===== src/rtl/alu_pkg.sv =====
// Shared ALU opcodes, checker FSM states and the golden reference model.
package alu_pkg;

  localparam logic [2:0] ALU_ADD = 3'b000;
  localparam logic [2:0] ALU_SUB = 3'b001;
  localparam logic [2:0] ALU_AND = 3'b010;
  localparam logic [2:0] ALU_OR  = 3'b011;
  localparam logic [2:0] ALU_XOR = 3'b100;
  localparam logic [2:0] ALU_NOT = 3'b101;
  localparam logic [2:0] ALU_SHL = 3'b110;
  localparam logic [2:0] ALU_SHR = 3'b111;

  // Widest ALU the reference model can describe; callers zero-extend operands.
  localparam int unsigned MaxW = 32;

  typedef enum logic {StRun, StHalt} chk_state_e;

  // Returns {c, y}: c in bit MaxW, y in bits [w-1:0] with all higher y bits zero.
  function automatic logic [MaxW:0] alu_ref(input logic [MaxW-1:0] a,
                                            input logic [MaxW-1:0] b,
                                            input logic [2:0]      sel,
                                            input int unsigned     w);
    logic [MaxW-1:0] mask;
    logic [MaxW-1:0] y;
    logic [MaxW:0]   ext;
    logic [MaxW:0]   shifted;
    logic [MaxW-1:0] msb_sh;
    logic            c;
    mask    = '1;
    mask    = mask >> (MaxW - w);
    ext     = '0;
    shifted = '0;
    msb_sh  = '0;
    y       = '0;
    c       = 1'b0;
    unique case (sel)
      ALU_ADD: begin
        ext     = {1'b0, a} + {1'b0, b};
        shifted = ext >> w;
        y       = ext[MaxW-1:0];
        c       = shifted[0];
      end
      ALU_SUB: begin
        // Operands are zero-extended, so a borrow sets every bit from w upwards.
        ext     = {1'b0, a} - {1'b0, b};
        shifted = ext >> w;
        y       = ext[MaxW-1:0];
        c       = shifted[0];
      end
      ALU_AND: y = a & b;
      ALU_OR:  y = a | b;
      ALU_XOR: y = a ^ b;
      ALU_NOT: y = ~a;
      ALU_SHL: begin
        msb_sh = a >> (w - 1);
        y      = a << 1;
        c      = msb_sh[0];
      end
      ALU_SHR: begin
        y = a >> 1;
        c = a[0];
      end
      default: ;
    endcase
    return {c, y & mask};
  endfunction

endpackage


===== src/rtl/alu_chk_pipe.sv =====
// Two-stage checker pipeline: stage 1 holds the transaction and expected {c,y},
// stage 2 holds the comparison result alongside the observed fields.
module alu_chk_pipe
  import alu_pkg::*;
#(
  parameter int unsigned WIDTH = 4
) (
  input  logic             clk,
  input  logic             rst,
  input  logic             accept,
  input  logic [WIDTH-1:0] a,
  input  logic [WIDTH-1:0] b,
  input  logic [2:0]       sel,
  input  logic [WIDTH-1:0] y,
  input  logic             c,
  output logic             res_valid,
  output logic             res_mismatch,
  output logic [WIDTH-1:0] res_a,
  output logic [WIDTH-1:0] res_b,
  output logic [2:0]       res_sel,
  output logic [WIDTH-1:0] res_y,
  output logic             res_c
);

  logic [MaxW:0]    ref_full;
  logic [WIDTH:0]   exp_cy;

  logic             s1_valid_q;
  logic [WIDTH-1:0] s1_a_q, s1_b_q, s1_y_q;
  logic [2:0]       s1_sel_q;
  logic             s1_c_q;
  logic [WIDTH:0]   s1_exp_q;

  always_comb begin
    ref_full = alu_ref(MaxW'(a), MaxW'(b), sel, WIDTH);
    exp_cy   = {ref_full[MaxW], ref_full[WIDTH-1:0]};
  end

  // The model zeroes y bits above WIDTH; they carry no information here.
  if (WIDTH < MaxW) begin : g_unused
    logic unused_ref;
    assign unused_ref = ^ref_full[MaxW-1:WIDTH];
  end

  always_ff @(posedge clk) begin
    if (rst) begin
      s1_valid_q <= 1'b0;
      res_valid  <= 1'b0;
    end else begin
      s1_valid_q <= accept;
      res_valid  <= s1_valid_q;
    end
  end

  always_ff @(posedge clk) begin
    if (accept) begin
      s1_a_q   <= a;
      s1_b_q   <= b;
      s1_sel_q <= sel;
      s1_y_q   <= y;
      s1_c_q   <= c;
      s1_exp_q <= exp_cy;
    end
    if (s1_valid_q) begin
      res_mismatch <= ({s1_c_q, s1_y_q} != s1_exp_q);
      res_a        <= s1_a_q;
      res_b        <= s1_b_q;
      res_sel      <= s1_sel_q;
      res_y        <= s1_y_q;
      res_c        <= s1_c_q;
    end
  end

endmodule


===== config.mk =====
export PLATFORM = asap7
export DESIGN_NAME = alu_chk_pipe
export DESIGN_NICKNAME = d
export VERILOG_FILES = /design/src/rtl/alu_pkg.sv /design/src/rtl/alu_chk_pipe.sv
export SDC_FILE = /design/constraint.sdc
export NUM_CORES = 1
export LEC_CHECK = 0
export ABC_AREA = 1
export ABC_CLOCK_PERIOD_IN_PS = 575
export BUFFER_PORTS_ARGS = -buffer_cell BUFx2_ASAP7_75t_R
export CAP_MARGIN = 20
export CORE_MARGIN = 0.75
export CORE_UTILIZATION = 57
export CORNER = WC
export DETAILED_ROUTE_END_ITERATION = 16
export PLACE_DENSITY = 0.88
export SLEW_MARGIN = 25
export SYNTH_ARGS = -nofsm -noshare
export SYNTH_HDL_FRONTEND = slang
export SYNTH_SLANG_ARGS = --single-unit
export TNS_END_PERCENT = 10

===== constraint.sdc =====
# times in ps, capacitances in fF
create_clock -name clk -period 575 [get_ports clk]
set_input_delay 115 -clock clk [delete_from_list [all_inputs] [get_ports clk]]
set_output_delay 115 -clock clk [all_outputs]
set_load 1 [all_outputs]

# Word level (Yosys, flattened, before mapping)

Cells that the tools add are included.

Logic and storage cells: 31
Output and inout port bits: 18
Flip-flop bits (word level): 40

Add/subtract/negate cells: 2
Muxes and demuxes: 2
Equality and inequality tests: 8
Bitwise gates (word level): 4
Reduce and logical (&&, ||, !) cells: 1

Operator list:

| cell                                                | number |
|---|---|
| case mux 4 bit (8 select lines)                     | 1 |
| equality test 3 bit, second input constant          | 4 |
| equality test 3 x 2 -> 1 bit, second input constant | 2 |
| adder 4 x 4 -> 5 bit                                | 1 |
| inequality test 5 bit                               | 1 |
| subtractor 4 x 4 -> 5 bit                           | 1 |
| bitwise AND 4 bit                                   | 1 |
| NOT 4 bit                                           | 1 |
| bitwise OR 4 bit                                    | 1 |
| case mux 1 bit (4 select lines)                     | 1 |
| bitwise XOR 4 bit                                   | 1 |
| equality test 3 x 1 -> 1 bit, second input constant | 1 |
| zero test 3 bit                                     | 1 |

# Longest topological paths before layout

Gate-level depths: netlist (run 1).

Depth in word-level cells: 2
Gate-level depth with buffers: 9
Gate-level depth less buffers: 8

# Least setup slack after synthesis (run 1)

OpenSTA, ideal clock, no wires.

Path type: input port to flip-flop
Start point: input port a[1]
End point: register s1_exp_q[2]
Stages: 8
Arrival time: 497.3 ps
Library setup time: 30.0 ps
Setup slack: 47.7 ps
Required time: 545.0 ps
Path through: BUFx3 -> INVx2 -> FAx1 -> FAx1 -> INVx8 -> AO21x1 -> NOR3x1 -> AOI21x1

Word-level cells in the longest chain between the ends: 2
Elaborated cells between the ends (all ways): 3
Classes of those cells: 2 x add/sub; 1 x mux

RTL lines:

| item                                                                     | line                         | source |
|---|---|---|
| start: declaration                                                       | alu_chk_pipe.sv:11           | `input logic [WIDTH-1:0] a,` |
| subtractor 4 x 4 -> 5 bit / adder 4 x 4 -> 5 bit (equally long branches) | alu_pkg.sv:45, alu_pkg.sv:38 |  |
| case mux 4 bit (8 select lines) (*)                                      | alu_pkg.sv:36                | `unique case (sel)` |
| end signal: assignment                                                   | alu_chk_pipe.sv:62           | `s1_exp_q <= exp_cy;` |
| end: declaration                                                         | alu_chk_pipe.sv:32           | `logic [WIDTH:0] s1_exp_q;` |

Mark *: on every way between the ends. The rest lies on a longest branch, timed or not.
A chain may end at the register's enable or synchronous reset.

# Worst setup path after layout (run 1)

Same ends and word-level chain as after synthesis.

==> results of run 1 <==
==> flip-flops by register name, summed over array words and instances, names as in the netlist <==
register and flops:
s1_y_q 4, res_y 4, res_valid 1, s1_b_q 4, s1_a_q 4, s1_sel_q 3
res_c 1, res_sel 3, res_b 4, res_a 4, s1_valid_q 1, s1_exp_q 5
s1_c_q 1, res_mismatch 1
==> cell families (layout without fill, tap and decap cells) <==
logic type                 count (synthesis)  in the layout  share of synthesized area, %
and+or+nand+nor                           95             95                          30.2
AOI/OAI and AO/OA                         56             56                          17.1
buffers and inverters                     48             80                          9.99
DFF                                       40             40                          36.7
xor gates and xnor gates                   8              8                          4.12
adders and majority gates                  3              3                          1.92
==> Yosys cell counts, drive strengths merged <==
| cell type | instances | area (sq um) |
|---|---|---|
| AO22 | 1 | 0.131 |
| AO21 | 39 | 3.41 |
| OAI21 | 6 | 0.700 |
| AND2 | 6 | 0.583 |
| OA21 | 1 | 0.102 |
| AND3 | 5 | 0.671 |
| OR4 | 1 | 0.102 |
| OA211 | 1 | 0.117 |
| DFFHQN | 40 | 11.7 |
| BUF | 14 | 1.41 |
| NOR3 | 4 | 0.642 |
| OR2 | 5 | 0.437 |
| AOI22 | 2 | 0.292 |
| XOR2 | 3 | 0.496 |
| INV | 34 | 1.76 |
| XNOR2 | 5 | 0.816 |
| NOR2 | 50 | 4.43 |
| NAND3 | 5 | 0.933 |
| AOI21 | 6 | 0.700 |
| NAND2 | 18 | 1.69 |
| FA | 3 | 0.612 |
| AND4 | 1 | 0.102 |
==> cell type report <==
type	count	area (sq um)	area share (%)
inverter	34	1.76	4.97
timing repair buffer	38	2.77	7.81
clock buffer	7	0.642	1.81
clock inverter	1	0.0729	0.205
multi-input combinational	162	17.0	47.8
tap	54	1.57	4.44
sequential	40	11.7	33.0
==> critical path: stages <==
cell and delay (ps):
BUFx2_ASAP7_75t_R 37, INVx2_ASAP7_75t_R 34, FAx1_ASAP7_75t_R 50, FAx1_ASAP7_75t_R 186
INVx8_ASAP7_75t_R 23, AO21x1_ASAP7_75t_R 37, NOR3x1_ASAP7_75t_R 24, AOI21x1_ASAP7_75t_R 19
==> power groups by stage <==
stage	logic, mW	registers [mW]	clock network (mW)
4_1_cts	0.0389	0.0798	0.0351
2_1_floorplan	0.0320	0.0809	0
5_1_grt	0.0409	0.0803	0.0371
3_5_place_dp	0.0388	0.0824	0
3_3_place_gp	0.0384	0.0822	0
6_report	0.0386	0.0798	0.0347
==> metal layers <==
layer / share of wire, % / GRT usage [%] / wire [um]
M7: 0 / 0 / 0
M6: 0 / 0 / 0
M5: 4.1 / 3.08 / 19
M4: 6.0 / 1.84 / 28
M3: 49 / 15.6 / 229
M2: 41 / 17.3 / 190
==> path summary, 6_finish.rpt <==
check | slack (ps) | from | depth (start not counted) | to
worst max register to register | 282 | s1_valid_q$_SDFF_PP0_ | 2 | res_mismatch$_DFFE_PP_
worst min register to register | 80 | res_mismatch$_DFFE_PP_ | 1 | res_mismatch$_DFFE_PP_
worst max-delay path | 104 | a[1] | 8 | s1_exp_q[2]$_DFFE_PP_
worst min-delay path | 44 | rst | 2 | res_valid$_SDFF_PP0_
==> implementation parameters, run 1 <==
Parameter                              Value

Outcome
  Run status    finished, final reports clean

Detailed routing
  Mean routed wirelength per cell    1.39 um
  Via count    approximately 2000
  DRC violation total after the first TritonRoute iteration    41
  DRC violation count after routing    0
  Number of nets with antenna violations after detailed routing    0
  Average vias per placed instance    5.85
  Routed WL    roughly 470 um
  Number of search-and-repair iterations in the first detailed-routing pass    4

STA
  Tmin final    between 400 and 500 ps
  Tightest slew margin relative to the limit    between 30% and 40%
  Final Hold Violating Endpoints    0
  Setup violations, final    0
  Final slew viol count    0
  RSZ-0062 raised after global routing    false
  Actual slew at the worst max-slew pin    213 ps
  Summed negative setup slack over all endpoints    0 ps
  Worst hold margin    approximately 44 ps
  Fin crit share    ~82%
  Fmax achieved    2.13 GHz
  Setup clock skew after layout    between 8 and 9 ps
  Minimum setup slack in the final design    104 ps

Finish
  Final layout net count    ~300
  Finished Cell Area    approximately 35 sq um
  Leading cell type in the layout, fill and taps excluded    NOR2x1_ASAP7_75t_R
  Layout cell share with drive strength beyond 1    around 28%
  Filler-free cell count of the finished design    roughly 340
  Area growth from synthesis to final layout    11.5%
  Number of diodes    0
  Commonest cells after routing, fill and taps aside    NOR2x1_ASAP7_75t_R, BUFx2_ASAP7_75t_R, AO21x1_ASAP7_75t_R, DFFHQNx1_ASAP7_75t_R, INVx1_ASAP7_75t_R
  Final-layout fill cell count    between 300 and 400
  Final cell utilization of the core    65.3%

Yosys
  Number of cells produced by synthesis    250
  Yosys warning count    1
  Total nets after synthesis    272
  Yosys cell types    37
  Synthesis-stage register bit count    40
  Avg Synthesized Cell Area    around 0.13 sq um
  Netlist Area Pre-Place    roughly 32 sq um
  Sequential element share of the synthesized area    ~37%

Floorplanning
  Top Ports    37
  Die area    around 80 sq um
  Die extent in x    8.97 um
  Die height    between 8 and 9 um
  FP Rows    27
  Core area    roughly 54 sq um
  Initial Util    58.6%

Pwr
  Clk pwr share    a little under a quarter
  Overall power    0.153 mW
  Comb power frac    between 20% and 30%
  Net switching share of the total power    ~29%
  Sequential group share of total power    52.1%
  Power per unit of standard cell area    4310 mW/mm^2
  Net switching power of the design    0.0441 mW
  Total internal power    ~0.11 mW
  VDD IR-drop max    around 1.0 mV
  Total leakage power    ~380 nW

Global routing
  Overall routing resource usage    approximately 7.8%
  GRT overflow    0
  Number of global-route vias before repair    roughly 1900
  Pin count of the biggest net entering global routing    36
  Wire length of the first global-routing pass    786 um

Clocking
  H-tree level count    2
  Number of CTS-inserted buffers    5
  Post-CTS setup-driven buffer insertion count    0
  Clock tree from TritonCTS    done
  Count of hold buffers inserted by post-cts repair    0
  Clock tree root driver cell    BUFx2_ASAP7_75t_R
  Clock transition at path regs    around 56 ps
  Count of cells resized by post-cts repair    0
  Number of clock sinks    40
  Deepest clock path buffer count    2
  Clock latency of the later-clocked register in the worst-skew pair    around 80 ps

Place
  Setup Slack @ Placement    17.9 ps
  Port Buffer Count    36
  Gpl congestion    about 0.52
  Placement Cell Area    roughly 35 sq um
  Placed insts    between 300 and 400
  Post-detail-place hpwl    377 um

Run
  Max Cap Viol    0

Hold path
  Hold WC Path Type    primary input to flop

Worst setup path
  Worst EP required    approximately 630 ps
  Type of origin of the critical path    primary input
  Worst setup path category    primary input to flop
  Critical path peak fanout    6
  Worst Setup End Kind    flop
  Data arrival time of the critical path    526 ps
No activity file was read; power rests on OpenSTA's default activity.
==> inputs of run 2 (changes only) <==
- ABC_AREA: 1 -> 0
- ABC_CLOCK_PERIOD_IN_PS: 575 -> 480
- clock period: 575 -> 480 ps (I/O delays scaled with it)
==> implementation parameters, run 2 <==
Parameter                              Value

Outcome
  Run status    finished, final reports clean

STA
  Actual slew at the worst max-slew pin    about 130 ps
  Fmax achieved    2.67 GHz
  RSZ-0062 raised after global routing    false
  Setup clock skew after layout    6.50 ps
  Tightest slew margin relative to the limit    between 60% and 70%
  Setup violations, final    0
  Fin crit share    about four fifths
  Final slew viol count    0
  Final Hold Violating Endpoints    0
  Minimum setup slack in the final design    roughly 100 ps
  Tmin final    375 ps
  Summed negative setup slack over all endpoints    0 ps

Finish
  Commonest cells after routing, fill and taps aside    BUFx2_ASAP7_75t_R, INVx1_ASAP7_75t_R, DFFHQNx1_ASAP7_75t_R
  Leading cell type in the layout, fill and taps excluded    BUFx2_ASAP7_75t_R
  Register name with the most flops    s1_exp_q
  Final-layout fill cell count    about 280
  Number of diodes    0
  Final cell utilization of the core    between 60 and 70%
  Area growth from synthesis to final layout    15.6%
  Layout cell share with drive strength beyond 1    between 30% and 40%
  Max FFs per register    5
  Final layout net count    between 300 and 400

Run
  Max Cap Viol    0

Yosys
  Most frequently used cell type in the post-synthesis netlist    INVx1_ASAP7_75t_R
  Total nets after synthesis    approximately 270
  Biggest area consumer among synthesized cells    DFFHQNx1_ASAP7_75t_R
  Netlist Area Pre-Place    between 30 and 40 sq um
  Sequential element share of the synthesized area    38.9%
  Yosys cell types    28
  Cells taking the most area after synthesis    DFFHQNx1_ASAP7_75t_R, OA21x2_ASAP7_75t_R, AO21x1_ASAP7_75t_R
  Synthesis-stage register bit count    40
  Yosys warning count    1
  Avg Synthesized Cell Area    around 0.12 sq um
  Most used DFF post-synth    DFFHQNx1_ASAP7_75t_R
  Proportion of netlist area held by the largest area contributor    a little under 40%
  List of most frequent post-synthesis cells    INVx1_ASAP7_75t_R, DFFHQNx1_ASAP7_75t_R, AO21x1_ASAP7_75t_R
  Share of synthesized flip-flops with an asynchronous set or reset    0%
  Number of cells produced by synthesis    roughly 250

Worst setup path
  Critical path, cell by cell    BUFx2, INVx2, FAx1, FAx1, INVx1, XNOR2x1, NOR2x1, OR5x1, AO221x1
  Type of origin of the critical path    primary input
  Top Family by Delay on Critical Path    simple AND/OR/NAND/NOR gates
  Data arrival time of the critical path    448 ps
  Slowest cell on the critical path    OR5x1_ASAP7_75t_R
  Largest stage delay, worst path    about 72 ps
  Cell mode on critical path    FAx1_ASAP7_75t_R
  Number of buffers and inverters on the critical path    3
  Worst setup path category    primary input to flop
  Worst EP required    553 ps
  Worst Setup End Kind    flop
  Critical path peak fanout    6

Global routing
  GR M2 Demand/Resource    17.9%
  Routing layer with the top usage in global route    M2
  GRT overflow    0
  Pin count of the biggest net entering global routing    36
  Wire length of the first global-routing pass    about 780 um
  Global routing M3 resource utilization    between 10% and 20%
  GR Util M4    roughly 2.0%
  Number of global-route vias before repair    1957
  Overall routing resource usage    just under 8%

Clocking
  Deepest clock path buffer count    2
  Number of clock sinks    40
  Post-CTS setup-driven buffer insertion count    0
  Number of CTS-inserted buffers    5
  Count of cells resized by post-cts repair    0
  H-tree level count    2
  Clock tree from TritonCTS    done
  Clock transition at path regs    just over 50 ps
  Clock tree root driver cell    BUFx2_ASAP7_75t_R
  Clock latency of the later-clocked register in the worst-skew pair    76 ps
  Count of hold buffers inserted by post-cts repair    0

Detailed routing
  Amount of wire on M4 after detailed routing    between 40 and 50 um
  Number of search-and-repair iterations in the first detailed-routing pass    4
  M3 layer wire length in the routed design    approximately 230 um
  Wire length on M2    approximately 180 um
  DRC violation count after routing    0
  Mean routed wirelength per cell    approximately 1.4 um
  Average vias per placed instance    around 6.1
  DRC violation total after the first TritonRoute iteration    44
  Via count    a little over 2000
  Number of nets with antenna violations after detailed routing    0
  Routed WL    467 um

Floorplanning
  FP Rows    26
  Initial Util    around 59%
  Die height    8.76 um
  Core area    approximately 51 sq um
  Die extent in x    8.76 um
  Die area    approximately 77 sq um
  Top Ports    37

Place
  Port Buffer Count    36
  Gpl congestion    roughly 0.52
  Setup Slack @ Placement    between 20 and 25 ps
  Post-detail-place hpwl    roughly 350 um

Pwr
  VDD IR-drop max    1.41 mV
  Total leakage power    around 360 nW
  Power per unit of standard cell area    around 5200 mW/mm^2
  Overall power    0.182 mW

Hold path
  Hold WC Path Type    primary input to flop
-- run 2: cell types whose count changed after synthesis, moves of 6 or more --
| cell | previous run | this run |
|---|---|---|
| AO21x1_ASAP7_75t_R | 39 | 24 |
| INVx1_ASAP7_75t_R | 27 | 47 |
| OAI21x1_ASAP7_75t_R | 6 | 0 |
| NAND2x1_ASAP7_75t_R | 16 | 22 |
| AND2x2_ASAP7_75t_R | 5 | 21 |
| OA21x2_ASAP7_75t_R | 1 | 21 |
| BUFx2_ASAP7_75t_R | 7 | 13 |
| NOR2x1_ASAP7_75t_R | 49 | 10 |
-- run 2: layout make-up --
cell class / count / area (sq um) / area share, %
Multi-Input combinational cell: 146 / 15.3 / 44.1
Timing Repair Buffer: 45 / 3.43 / 9.87
Inverter: 48 / 2.11 / 6.09
Sequential cell: 40 / 11.7 / 33.7
Tap cell: 52 / 1.52 / 4.37
Clock buffer: 8 / 0.671 / 1.93
-- run 2: worst paths after layout --
| path | cells after the start | from | to | slack, ps |
|---|---|---|---|---|
| worst max register to register | 3 | s1_valid_q$_SDFF_PP0_ | res_y[1]$_DFFE_PP_ | 212 |
| worst min register to register | 2 | res_b[1]$_DFFE_PP_ | res_b[1]$_DFFE_PP_ | 93 |
| worst max-delay path | 9 | a[1] | s1_exp_q[3]$_DFFE_PP_ | 105 |
| worst min-delay path | 2 | rst | s1_valid_q$_SDFF_PP0_ | 26 |
-- run 2: report_power, final --
group | switching, mW | leakage (nW) | internal [mW] | total (mW)
Clock | 0.0228 | 9.43 | 0.0158 | 0.0386
Combinational | 0.0208 | 227 | 0.0271 | 0.0481
Sequential | 0.00580 | 125 | 0.0889 | 0.0949
Total | 0.0494 | 361 | 0.132 | 0.182
-- run 2: per-layer routing --
layer / part of all wire (%) / up-vias
M1: - / 861
M2: 39 / 1054
M3: 48 / 129
M4: 10 / 17
M5: 2.6 / 0
M6: 0 / 0
M7: 0 / -
-- run 2: cell families after synthesis --
group | after synthesis | share of synthesized area (%)
simple gates | 71 | 21.2
compound gates | 61 | 22.0
buf+inv | 61 | 10.2
flops | 40 | 38.9
xor+xnor | 8 | 4.37
fa+ha+maj | 6 | 3.35
-- run 2: through the flow --
stage / hold WS [ps] / instance area, sq um / cells
2_1_floorplan: 88.8 / 30.0 / 247
3_3_place_gp: 94.8 / 33.7 / 329
3_5_place_dp: 95.7 / 33.7 / 329
4_1_cts: 23.3 / 34.4 / 337
5_1_grt: 20.2 / 34.7 / 339
6_report: 25.8 / 34.7 / 339
